===== src/rtl/fsqrt_ctrl_pkg.sv =====
// Shared definitions for the fsqrt request controller: defaults, the quiet-NaN
// constant returned for negative operands, and the tag-pipe entry layout.
package fsqrt_ctrl_pkg;

    localparam int TAG_W_DEF = 6;
    localparam int DEPTH_DEF = 4;
    localparam int LAT_DEF   = 3;

    // Tag field in the pipe entry is sized for the widest tag supported;
    // narrower tags are zero-extended on entry and truncated on exit.
    localparam int TAG_MAX_W = 16;

    localparam logic [31:0] QNAN = 32'h7FC0_0000;

    typedef struct packed {
        logic                 valid;
        logic                 nan;
        logic [TAG_MAX_W-1:0] tag;
    } pipe_entry_t;

    // True for any negative operand other than -0.0; those have no real root.
    function automatic logic is_neg_nonzero(input logic [31:0] f);
        return f[31] & (|f[30:0]);
    endfunction

endpackage


===== src/rtl/fsqrt_ctrl_chk.sv =====
// Protocol checks for fsqrt_ctrl; carries no functional logic.
module fsqrt_ctrl_chk (
    input logic clk,
    input logic rst,
    input logic fifo_push,
    input logic fifo_full
);

    // Credit accounting means a full FIFO implies nothing is in flight.
    a_no_push_on_full: assert property (@(posedge clk) disable iff (rst)
        !(fifo_push && fifo_full));

endmodule


===== src/rtl/sync_fifo.sv =====
// Small synchronous FIFO with first-word fall-through read data.
// Push is accepted on a full FIFO only when a pop happens in the same cycle.
module sync_fifo #(
    parameter int WIDTH = 8,
    parameter int DEPTH = 4
) (
    input  logic             clk,
    input  logic             rst,
    input  logic             push,
    input  logic [WIDTH-1:0] wdata,
    input  logic             pop,
    output logic [WIDTH-1:0] rdata,
    output logic             full,
    output logic             empty
);

    localparam int PTR_W = (DEPTH > 1) ? $clog2(DEPTH) : 1;
    localparam int CNT_W = $clog2(DEPTH + 1);
    localparam logic [PTR_W-1:0] LAST_PTR = PTR_W'(DEPTH - 1);
    localparam logic [CNT_W-1:0] FULL_CNT = CNT_W'(DEPTH);

    logic [WIDTH-1:0] mem_r [DEPTH];
    logic [PTR_W-1:0] wr_ptr_r;
    logic [PTR_W-1:0] rd_ptr_r;
    logic [CNT_W-1:0] count_r;
    logic             do_push_s;
    logic             do_pop_s;

    // Pointers wrap explicitly so non-power-of-two depths work.
    function automatic logic [PTR_W-1:0] ptr_inc(input logic [PTR_W-1:0] p);
        return (p == LAST_PTR) ? '0 : p + PTR_W'(1);
    endfunction

    assign full      = (count_r == FULL_CNT);
    assign empty     = (count_r == '0);
    assign do_pop_s  = pop & ~empty;
    assign do_push_s = push & (~full | do_pop_s);
    assign rdata     = mem_r[rd_ptr_r];

    // Storage write; contents need no reset because occupancy gates reads.
    always_ff @(posedge clk) begin
        if (do_push_s) begin
            mem_r[wr_ptr_r] <= wdata;
        end else begin
            mem_r[wr_ptr_r] <= mem_r[wr_ptr_r];
        end
    end

    // Pointer and occupancy bookkeeping.
    always_ff @(posedge clk) begin
        if (rst) begin
            wr_ptr_r <= '0;
            rd_ptr_r <= '0;
            count_r  <= '0;
        end else begin
            if (do_push_s) begin
                wr_ptr_r <= ptr_inc(wr_ptr_r);
            end else begin
                wr_ptr_r <= wr_ptr_r;
            end
            if (do_pop_s) begin
                rd_ptr_r <= ptr_inc(rd_ptr_r);
            end else begin
                rd_ptr_r <= rd_ptr_r;
            end
            case ({do_push_s, do_pop_s})
                2'b10:   count_r <= count_r + CNT_W'(1);
                2'b01:   count_r <= count_r - CNT_W'(1);
                default: count_r <= count_r;
            endcase
        end
    end

endmodule


===== src/rtl/fsqrt_ctrl.sv =====
// Front end for a fixed-latency fsqrt pipe: issues operands with credit-based
// flow control, tracks tags alongside the pipe, substitutes a quiet NaN for
// negative operands, and buffers results in order for a ready/valid consumer.
module fsqrt_ctrl
    import fsqrt_ctrl_pkg::*;
#(
    parameter int TAG_W = TAG_W_DEF,
    parameter int DEPTH = DEPTH_DEF,
    parameter int LAT   = LAT_DEF
) (
    input  logic             clk,
    input  logic             rst,
    input  logic             in_valid,
    output logic             in_ready,
    input  logic [31:0]      in_data,
    input  logic [TAG_W-1:0] in_tag,
    output logic [31:0]      sqrt_a,
    output logic             sqrt_valid,
    input  logic [31:0]      sqrt_result,
    input  logic             sqrt_out_valid,
    output logic             out_valid,
    input  logic             out_ready,
    output logic [31:0]      out_data,
    output logic [TAG_W-1:0] out_tag,
    output logic             err
);

    localparam int CNT_W = $clog2(DEPTH + 1);
    localparam int FW    = 32 + TAG_W;
    localparam logic [CNT_W-1:0] DEPTH_C = CNT_W'(DEPTH);

    logic [CNT_W-1:0] credit_r;
    pipe_entry_t      pipe_r [LAT];
    pipe_entry_t      new_entry_s;
    pipe_entry_t      head_s;
    logic             err_r;

    logic             accept_s;
    logic             pop_s;
    logic             neg_nz_s;
    logic             push_s;
    logic [31:0]      push_data_s;
    logic             err_set_s;
    logic [FW-1:0]    fifo_rdata_s;
    logic             fifo_full_s;
    logic             fifo_empty_s;
    logic             tag_unused_s;

    // Request side: a credit freed by this cycle's pop may be reused at once,
    // which is what lets a full controller keep streaming one per cycle.
    assign neg_nz_s   = is_neg_nonzero(in_data);
    assign out_valid  = ~rst & ~fifo_empty_s;
    assign pop_s      = out_valid & out_ready;
    assign in_ready   = ~rst & ((credit_r < DEPTH_C) | pop_s);
    assign accept_s   = in_valid & in_ready;
    assign sqrt_a     = in_data;
    assign sqrt_valid = accept_s & ~neg_nz_s;
    assign err        = err_r;

    assign new_entry_s.valid = accept_s;
    assign new_entry_s.nan   = neg_nz_s;
    assign new_entry_s.tag   = TAG_MAX_W'(in_tag);
    assign head_s            = pipe_r[LAT-1];
    assign tag_unused_s      = ^head_s.tag;

    // Credits = requests in the pipe plus results waiting in the FIFO.
    always_ff @(posedge clk) begin
        if (rst) begin
            credit_r <= '0;
        end else begin
            case ({accept_s, pop_s})
                2'b10:   credit_r <= credit_r + CNT_W'(1);
                2'b01:   credit_r <= credit_r - CNT_W'(1);
                default: credit_r <= credit_r;
            endcase
        end
    end

    // Tag pipe mirrors the fsqrt latency and never stalls.
    always_ff @(posedge clk) begin
        if (rst) begin
            for (int i = 0; i < LAT; i++) begin
                pipe_r[i] <= '0;
            end
        end else begin
            pipe_r[0] <= new_entry_s;
            for (int i = 1; i < LAT; i++) begin
                pipe_r[i] <= pipe_r[i-1];
            end
        end
    end

    // Pipe exit: every valid entry is pushed so ordering and credits stay
    // consistent even if the fsqrt handshake is broken; mismatches raise err.
    always_comb begin
        push_s      = 1'b0;
        push_data_s = '0;
        err_set_s   = 1'b0;
        if (head_s.valid && head_s.nan) begin
            push_s      = 1'b1;
            push_data_s = QNAN;
            err_set_s   = sqrt_out_valid;
        end else if (head_s.valid) begin
            push_s      = 1'b1;
            push_data_s = sqrt_result;
            err_set_s   = ~sqrt_out_valid;
        end else begin
            err_set_s   = sqrt_out_valid;
        end
    end

    // Sticky protocol error flag.
    always_ff @(posedge clk) begin
        if (rst) begin
            err_r <= 1'b0;
        end else if (err_set_s) begin
            err_r <= 1'b1;
        end else begin
            err_r <= err_r;
        end
    end

    sync_fifo #(
        .WIDTH (FW),
        .DEPTH (DEPTH)
    ) u_fifo (
        .clk   (clk),
        .rst   (rst),
        .push  (push_s),
        .wdata ({push_data_s, head_s.tag[TAG_W-1:0]}),
        .pop   (pop_s),
        .rdata (fifo_rdata_s),
        .full  (fifo_full_s),
        .empty (fifo_empty_s)
    );

    // Result outputs are zero whenever no result is presented.
    always_comb begin
        if (out_valid) begin
            out_data = fifo_rdata_s[FW-1:TAG_W];
            out_tag  = fifo_rdata_s[TAG_W-1:0];
        end else begin
            out_data = '0;
            out_tag  = '0;
        end
    end

    fsqrt_ctrl_chk u_chk (
        .clk       (clk),
        .rst       (rst),
        .fifo_push (push_s),
        .fifo_full (fifo_full_s)
    );

endmodule


===== config.mk =====
export PLATFORM = ihp-sg13g2
export DESIGN_NAME = fsqrt_ctrl
export DESIGN_NICKNAME = d
export VERILOG_FILES = /design/src/rtl/fsqrt_ctrl_pkg.sv /design/src/rtl/fsqrt_ctrl_chk.sv /design/src/rtl/sync_fifo.sv /design/src/rtl/fsqrt_ctrl.sv
export SDC_FILE = /design/constraint.sdc
export NUM_CORES = 1
export LEC_CHECK = 0
export BUFFER_PORTS_ARGS = -buffer_cell sg13g2_buf_2
export CORE_ASPECT_RATIO = 0.5
export CORE_UTILIZATION = 61
export CTS_CLUSTER_SIZE = 8
export DETAILED_ROUTE_END_ITERATION = 12
export HOLD_SLACK_MARGIN = 0.1
export PLACE_DENSITY = 0.93
export SYNTH_ARGS = -nofsm -noshare
export SYNTH_HDL_FRONTEND = slang
export SYNTH_SLANG_ARGS = --single-unit

===== constraint.sdc =====
create_clock -name clk -period 2.15 [get_ports clk]
set_input_delay 0.215 -clock clk [delete_from_list [all_inputs] [get_ports clk]]
set_output_delay 0.215 -clock clk [all_outputs]
set_load 0.02 [all_outputs]

==> results.cfg, run 1 <==
[status]
status = finished with violations
failed_checks = fanout limit

[timing]
drv_slew = 0
slew_headroom_pct = 83.4
max_clock_freq_mhz = 494
hold_viol = 0
fin_crit_sh_pct = 94.1
fin_skew_ns = 0.0214
hold_ws_ns = 0.147
worst_pin_slew_ns = 0.416
setup_violations = 0
drv_fanout = 1
finalSetupTns_ns = 0
period_needed_ns = 2.02
rsz0062_at_grt = no

[global_routing]
use_metal4_pct = 0.595
grt-ovfl-total = 0
grt_max_degree = 17
grtUsagemetal2_pct = 34.4
antenna_found_initial = 0
grt_pass1_vias = 6782
busiest_layer = Metal2
grt_first_pass_wirelength_um = 55500
metal3_usage_pct = 16.9
grt_util_all_layers_pct = 12.4

[worst_setup_path]
critPathKind = register to primary output
startpoint_type = register
cp-end-kind = primary output
arrival_ns = 1.81
required_ns = 1.93
crit_fanout = 8

[cts]
cts_tree = built
cts_root_buf = buf_8
cts.sinks = 189
post_cts_resized = 0
insertion_delay_ns = 0.38
cts_buffers = 49
htreeDepth = 5
clk_path_buf_depth = 3
clk_pin_slew_ns = 0.03
cts_setup_buffers = 0

[die]
top_level_ports = 149
taps = 0
die_h_um = 150
dieArea_um2 = 39800
die_w_um = 265
num_rows = 30
core_um2 = 26000
start_util_pct = 62.1

[pwr]
irDropWorstVdd_v = 0.00426
internal_power_mw = 7.22
p_leak_nw = 548
finalPower_mw = 8.59
power_frac_clock_pct = 39.4
combPwrFrac_pct = 3.8
switching_share_pct = 16.0
power_density_nw_per_um2 = 426
switchingPower_mw = 1.38
seqPwrFrac_pct = 56.8

[yosys]
synth.distinct_cells = 34
synth.avg_cell_area_um2 = 25.0
ys_ff_latch = 189
ys_seq_area_share_pct = 57.3
synthFlopType = dfrbpq_1
syn_inst = 645
ys_warn_count = 2
synth.cell_area_um2 = 16200

[route]
routed_wl_um = 37500
drt-initial-drc-count = 569
vias = 6614
detail_route.wl_per_cell_um = 36.6
via_per_inst = 6.45
drc = 0
postRouteAntennaNets = 0
drtPass1Iterations = 4

[job]
drv_cap = 0

[place]
hpwlAfterDp_um = 21100
gp_congestion = 0.607
placed_cells = 959
placed_cell_area_um2 = 18400
io_buffers = 148

[layout]
area_growth_pct = 24.8
nNetsFinal = 1099
mostFrequentLayoutCells = 189 x dfrbpq_1, 189 x tiehi, 159 x buf_2
final_cells = 1025
final_area_um2 = 20200
diodes = 0
drive_above_1_share_pct = 21.2

[min_path]
holdCritPathClass = input port to register
[cells in the mapped netlist (3+ instances only)]
cell | instances | share of area, %
and2_1 | 62 | 3.5
o21ai_1 | 6 | 0.34
buf_1 | 47 | 2.1
xor2_1 | 3 | 0.27
nor4_1 | 10 | 0.67
nor4_2 | 3 | 0.40
buf_4 | 5 | 0.45
buf_8 | 12 | 1.8
nor3_1 | 3 | 0.17
a21oi_1 | 9 | 0.51
nor2_1 | 27 | 1.2
buf_2 | 11 | 0.62
nor2b_1 | 28 | 1.6
mux2_1 | 156 | 18
inv_1 | 6 | 0.20
nand2_1 | 5 | 0.22
nand3_1 | 3 | 0.17
mux4_1 | 38 | 9.0
nand3b_1 | 3 | 0.24
dfrbpq_1 | 189 | 57
[worst paths after layout]
path / start / to / slack (ns) / cells after the start
max reg2reg: pipe_r[0][53]$_SDFF_PP0_ / u_fifo.mem_r[1][10]$_DFFE_PP_ / 0.58 / 7
min: sqrt_result[11] / u_fifo.mem_r[3][17]$_DFFE_PP_ / 0.15 / 3
min reg2reg: pipe_r[0][4]$_SDFF_PP0_ / pipe_r[0][22]$_SDFF_PP0_ / 0.26 / 1
max: u_fifo.count_r[2]$_SDFFE_PP0P_ / out_tag[5] / 0.13 / 6
[cell families after synthesis]
kind of cell,share of synthesized area [%]
XOR/XNOR,0.359
flip-flops,57.3
multiplexers,26.5
buffers and inverters,5.69
other,0.0449
AND/OR/NAND/NOR,9.10
AO/OA/AOI/OAI,1.01
[through the flow]
| stage | worst slack, ns | util (%) |
|---|---|---|
| floorplan | 0.938 | - |
| global placement | 0.567 | 70.8 |
| detailed placement | 0.476 | 70.8 |
| CTS | 0.195 | 77.3 |
| global route | 0.0194 | 77.5 |
| finish | 0.126 | 77.5 |
[layout make-up]
type	count	area, um2
Sequential cell	189	9260
Multi-Input combinational cell	372	5970
Fill cell	822	5850
Timing Repair Buffer	217	2010
Clock buffer	49	1500
Tie cell	189	1370
Inverter	6	32.7
Clock inverter	3	16.3
[worst max-delay path, cell delays in order, from the launching register on]
cell and delay [ns]:
dfrbpq_1 0.26, nor3_1 0.11, nor2_1 0.33, buf_2 0.25, buf_1 0.20, and2_1 0.16
buf_2 0.11
[registers in the layout, summed over array words and instances (netlist names), named ones only]
signal / count
u_fifo.mem_r: 152
pipe_r: 24
credit_r: 3
u_fifo.count_r: 3
u_fifo.rd_ptr_r: 2
u_fifo.wr_ptr_r: 2
err: 1
[power groups by stage]
stage          combinational, mW  clock, mW  sequential (mW)
2_1_floorplan              0.192          0             4.91
3_3_place_gp               0.266          0             4.92
3_5_place_dp               0.272          0             4.92
4_1_cts                    0.292       3.32             4.88
5_1_grt                    0.346       3.55             4.88
6_report                   0.324       3.39             4.88
[repair_timing]
item,in CTS,in global routing
endpoints found under the setup margin,0,0
hold buffers,10,4
endpoints found under the hold margin,10,8
[metal layers]
| layer | share of wire [%] | wire length (um) | up-vias |
|---|---|---|---|
| Metal1 | - | - | 3012 |
| Metal2 | 56 | 20900 | 3234 |
| Metal3 | 38 | 14300 | 368 |
| Metal4 | 6.1 | 2280 | 0 |
| Metal5 | 0 | 0 | - |
Power figures use the tool's default switching activity.
==> inputs of run 2 (changes only) <==
SYNTH_HIERARCHICAL = 1   (was default)
==> results.cfg, run 2 <==
[worst_setup_path]
cp-end-kind = register
r2r_start = u_fifo/count_r[1]$_SDFFE_PP0P_
reg2reg_depth = 10
critPathSlowestCell = dfrbpq_1
startpoint_type = register
critPathMostFrequentCell = or2_1
worstPathCellList = nor3_1 -> or2_1 -> inv_2 -> and2_1 -> or2_1 -> o21ai_1 -> nor2_2 -> buf_4 -> buf_1 -> mux2_1
arrival_ns = 2.21
crit_fanout = 8
critPathKind = register to register
crit_start = u_fifo/count_r[1]$_SDFFE_PP0P_
cp_slowest_stage_delay_ns = 0.25
required_ns = 2.40

[route]
drc = 0
routed_wl_um = 30200
drt-initial-drc-count = 270
vias = 5880
route.metal3.wl_um = 11600
detail_route.wl_per_cell_um = 29.4
postRouteAntennaNets = 0
via_per_inst = 5.72
wl_metal2_um = 17700
drtPass1Iterations = 5
wl_metal4_um = 881

[cts]
htreeDepth = 5
cts_root_buf = buf_8
clk_path_buf_depth = 3
clk_pin_slew_ns = 0.03
post_cts_resized = 0
cts.sinks = 189
insertion_delay_ns = 0.37
cts_tree = built
cts_buffers = 49

[layout]
area_growth_pct = 24.6
largest_register_ffs = 152
mostFrequentLayoutCells = 189 x dfrbpq_1, 189 x tiehi, 160 x buf_2
n_fill_cell = 910
diodes = 0
drive_above_1_share_pct = 21.3
final_util_pct = 77.4
top_regs = u_fifo/mem_r (152), pipe_r (24)
final_cells = 1028
regMostFlops = u_fifo/mem_r
nNetsFinal = 1102
final_area_um2 = 20100

[min_path]
worstHoldPathCells = 3
holdCritPathClass = input port to register
holdCritStartpoint = sqrt_result[18]

[pwr]
power_density_nw_per_um2 = 418
finalPower_mw = 8.41
p_leak_nw = 531
irDropWorstVdd_v = 0.00418

[global_routing]
grt_max_degree = 17
grt_first_pass_wirelength_um = 46200
grt_pass1_vias = 6420
grt-ovfl-total = 0
antenna_found_initial = 0
grt_util_all_layers_pct = 10.1

[yosys]
synth.avg_cell_area_um2 = 25.0
syn_inst = 645
ys_warn_count = 5
synth.cell_area_um2 = 16200

[timing]
worst_pin_slew_ns = 0.368
slew_headroom_pct = 85.3
rsz0062_at_grt = no
hold_ws_ns = 0.144
finalSetupTns_ns = 0
fin_crit_sh_pct = 91.1
drv_fanout = 1
max_clock_freq_mhz = 511
period_needed_ns = 1.96
drv_slew = 0
hold_viol = 0
fin_skew_ns = 0.00903
setup_violations = 0
timing.final.ws_setup_ns = 0.192

[die]
top_level_ports = 149
die_h_um = 150
taps = 0
die_w_um = 265
num_rows = 30
dieArea_um2 = 39800
start_util_pct = 62.1
core_um2 = 26000

[job]
drv_cap = 0

[place]
gp_congestion = 0.527
placed_cells = 960
hpwlAfterDp_um = 22200
place_ws_ns = 0.134
io_buffers = 148
placed_cell_area_um2 = 18400

[status]
failed_checks = fanout limit
status = finished with violations
## run 2: path summary, 6_finish.rpt
check / end / slack (ns)
worst max-delay path: u_fifo/mem_r[3][26]$_DFFE_PP_ / 0.19
worst min-delay path: u_fifo/mem_r[0][24]$_DFFE_PP_ / 0.14
worst min register to register: pipe_r[0][18]$_SDFF_PP0_ / 0.25
worst max register to register: u_fifo/mem_r[3][26]$_DFFE_PP_ / 0.19
## run 2: what timing repair did
action                     in CTS  in global routing
hold endpoints to repair        9                  0
setup buffers                   0                  6
hold buffers                   10                  0
setup endpoints to repair       0                 26
## run 2: power breakdown
part	total (mW)	switching [mW]	internal, mW
Clock	3.29	1.08	2.21
Combinational	0.270	0.141	0.129
Sequential	4.85	0.0209	4.83
Total	8.41	1.24	7.17
## run 2: worst max-delay path: cells and delay by family (launching register included)
kind | cells | cell delay (ns)
buffers and inverters | 3 | 0.49
multiplexers | 1 | 0.21
AND/OR/NAND/NOR | 5 | 0.77
flip-flops | 1 | 0.25
AO/OA/AOI/OAI | 1 | 0.12
## run 2: area by class of cell
class / instances / area, um2 / area share (%)
repair buffers: 218 / 1980 / 9.86
flip-flops and latches: 189 / 9260 / 46.0
clock inverters: 3 / 16.3 / 0.0811
clock buffers: 49 / 1500 / 7.47
multi-input cells: 366 / 5910 / 29.4
inverters: 14 / 78.0 / 0.388
tie cells: 189 / 1370 / 6.82
## run 2: routing by layer
layer	part of all wire (%)	vias to the layer above	global-route usage, %
Metal3	39	154	14.5
Metal4	2.9	0	0.191
Metal2	59	2716	27.1
Metal1	-	3010	-
Metal5	0	-	0
==> inputs of run 3 (changes only) <==
CELL_PAD_IN_SITES_DETAIL_PLACEMENT = 0   (was default)
CELL_PAD_IN_SITES_GLOBAL_PLACEMENT = 1   (was default)
CORE_UTILIZATION = 52   (was 61)
PLACE_DENSITY = 0.94   (was 0.93)
==> results.cfg, run 3 (synthesis gave the netlist of run 2 again) <==
[status]
status = finished with violations
failed_checks = fanout limit

[worst_setup_path]
critPathKind = register to register
cp_slowest_stage_delay_ns = 0.33
required_ns = 2.39
critPathSlowestCell = nor3_2
arrival_ns = 2.24
startpoint_type = register
crit_fanout = 8
cp-end-kind = register
crit_family = simple AND/OR/NAND/NOR gates
worst-path-buf-inv = 3
worstPathCellList = nor3_2 -> or2_1 -> inv_2 -> and2_1 -> or2_1 -> o21ai_1 -> nor3_2 -> buf_2 -> buf_2 -> mux2_1

[die]
dieArea_um2 = 45400
num_rows = 32
start_util_pct = 53.7
die_h_um = 160
top_level_ports = 149
taps = 0
die_w_um = 284
core_um2 = 30100

[timing]
setup_violations = 0
finalSetupTns_ns = 0
period_needed_ns = 2.00
rsz0062_at_grt = no
worst_pin_slew_ns = 0.446
fin_crit_sh_pct = 93.0
max_clock_freq_mhz = 500
fin_skew_ns = 0.00704
drv_fanout = 1
drv_slew = 0
timing.final.ws_setup_ns = 0.151
slew_headroom_pct = 82.2
hold_viol = 0

[layout]
largest_register_ffs = 152
area_growth_pct = 24.4
diodes = 0
top_regs = u_fifo/mem_r (152), pipe_r (24)
mostFrequentLayoutCells = 189 x dfrbpq_1, 189 x tiehi, 154 x mux2_1, 154 x buf_2, 65 x and2_1
final_cells = 1025
regMostFlops = u_fifo/mem_r
final_area_um2 = 20100
nNetsFinal = 1099
drive_above_1_share_pct = 20.8

[place]
io_buffers = 148
placed_cell_area_um2 = 18400
gp_congestion = 0.602
hpwlAfterDp_um = 21000
place_ws_ns = 0.198
placed_cells = 963

[cts]
clk_pin_slew_ns = 0.03
cts_buffers = 49
insertion_delay_ns = 0.37
htreeDepth = 5
clk_path_buf_depth = 3
cts_tree = built
cts_setup_buffers = 0
cts_root_buf = buf_8
cts.sinks = 189

[global_routing]
antenna_found_initial = 0
grt-ovfl-total = 0
grt_pass1_vias = 6247
grt_max_degree = 17
grt_first_pass_wirelength_um = 43700
grt_util_all_layers_pct = 8.14

[route]
wl_metal2_um = 15900
drt-initial-drc-count = 255
drtPass1Iterations = 4
wl_metal4_um = 370
vias = 5561
detail_route.wl_per_cell_um = 27.4
routed_wl_um = 28000
via_per_inst = 5.43
drc = 0
dr.max_layer_used = Metal4
postRouteAntennaNets = 0
route.metal3.wl_um = 11800

[min_path]
holdCritPathClass = input port to register

[pwr]
irDropWorstVdd_v = 0.00512
finalPower_mw = 8.41
power_density_nw_per_um2 = 418
p_leak_nw = 770

[job]
drv_cap = 0
[run 3: changes by cell type in the layout (fill, tap and decap cells not counted)]
cell	before	now
buf_4	3	2
nor3_2	2	3
buf_2	160	154
nor3_1	3	2
buf_1	45	49
[run 3: power by group]
group	switching (mW)	total, mW	internal, mW
sequential	0.0202	4.85	4.83
combinational	0.131	0.259	0.128
clock	1.08	3.30	2.21
[run 3: worst paths after layout]
path                                  start                             to  slack [ns]  depth (start not counted)
max reg2reg  u_fifo/count_r[2]$_SDFFE_PP0P_  u_fifo/mem_r[0][24]$_DFFE_PP_        0.15                         10
min reg2reg        pipe_r[0][17]$_SDFF_PP0_       pipe_r[0][35]$_SDFF_PP0_        0.26                          1
min                         sqrt_result[19]  u_fifo/mem_r[2][25]$_DFFE_PP_        0.15                          3
max          u_fifo/count_r[2]$_SDFFE_PP0P_  u_fifo/mem_r[0][24]$_DFFE_PP_        0.15                         10
[run 3: per-stage QoR]
step / hold WS, ns / utilization, %
2_1_floorplan: 0.246 / -
3_3_place_gp: 0.247 / 61.1
3_5_place_dp: 0.249 / 61.1
4_1_cts: 0.120 / 66.8
5_1_grt: 0.125 / 66.8
6_report: 0.146 / 66.8
[run 3: final cells by class]
type / count / area, um2
clock buffers: 49 / 1500
clock inverters: 3 / 16.3
flip-flops and latches: 189 / 9260
fillers: 1312 / 9980
multi-input cells: 366 / 5920
inverters: 14 / 78.0
repair buffers: 215 / 1950
tie cells: 189 / 1370
[run 3: worst reg2reg max path, delay by kind of cell, from the launching register on]
kind	cells	stage delay, ns
AOI/OAI and AO/OA	1	0.13
and+or+nand+nor	5	0.86
muxes	1	0.19
DFF	1	0.25
buffers and inverters	3	0.44
[run 3: repair_timing]
item                                   CTS  global route
setup endpoints to repair                8            10
endpoints found under the hold margin   10             0
resized for setup                        2             3
hold buffers                            10             0
[run 3: routing by layer]
metal	vias to the layer above	track usage, %
Metal5	-	0
Metal4	0	0.0381
Metal3	65	12.8
Metal2	2490	20.5
Metal1	3006	-
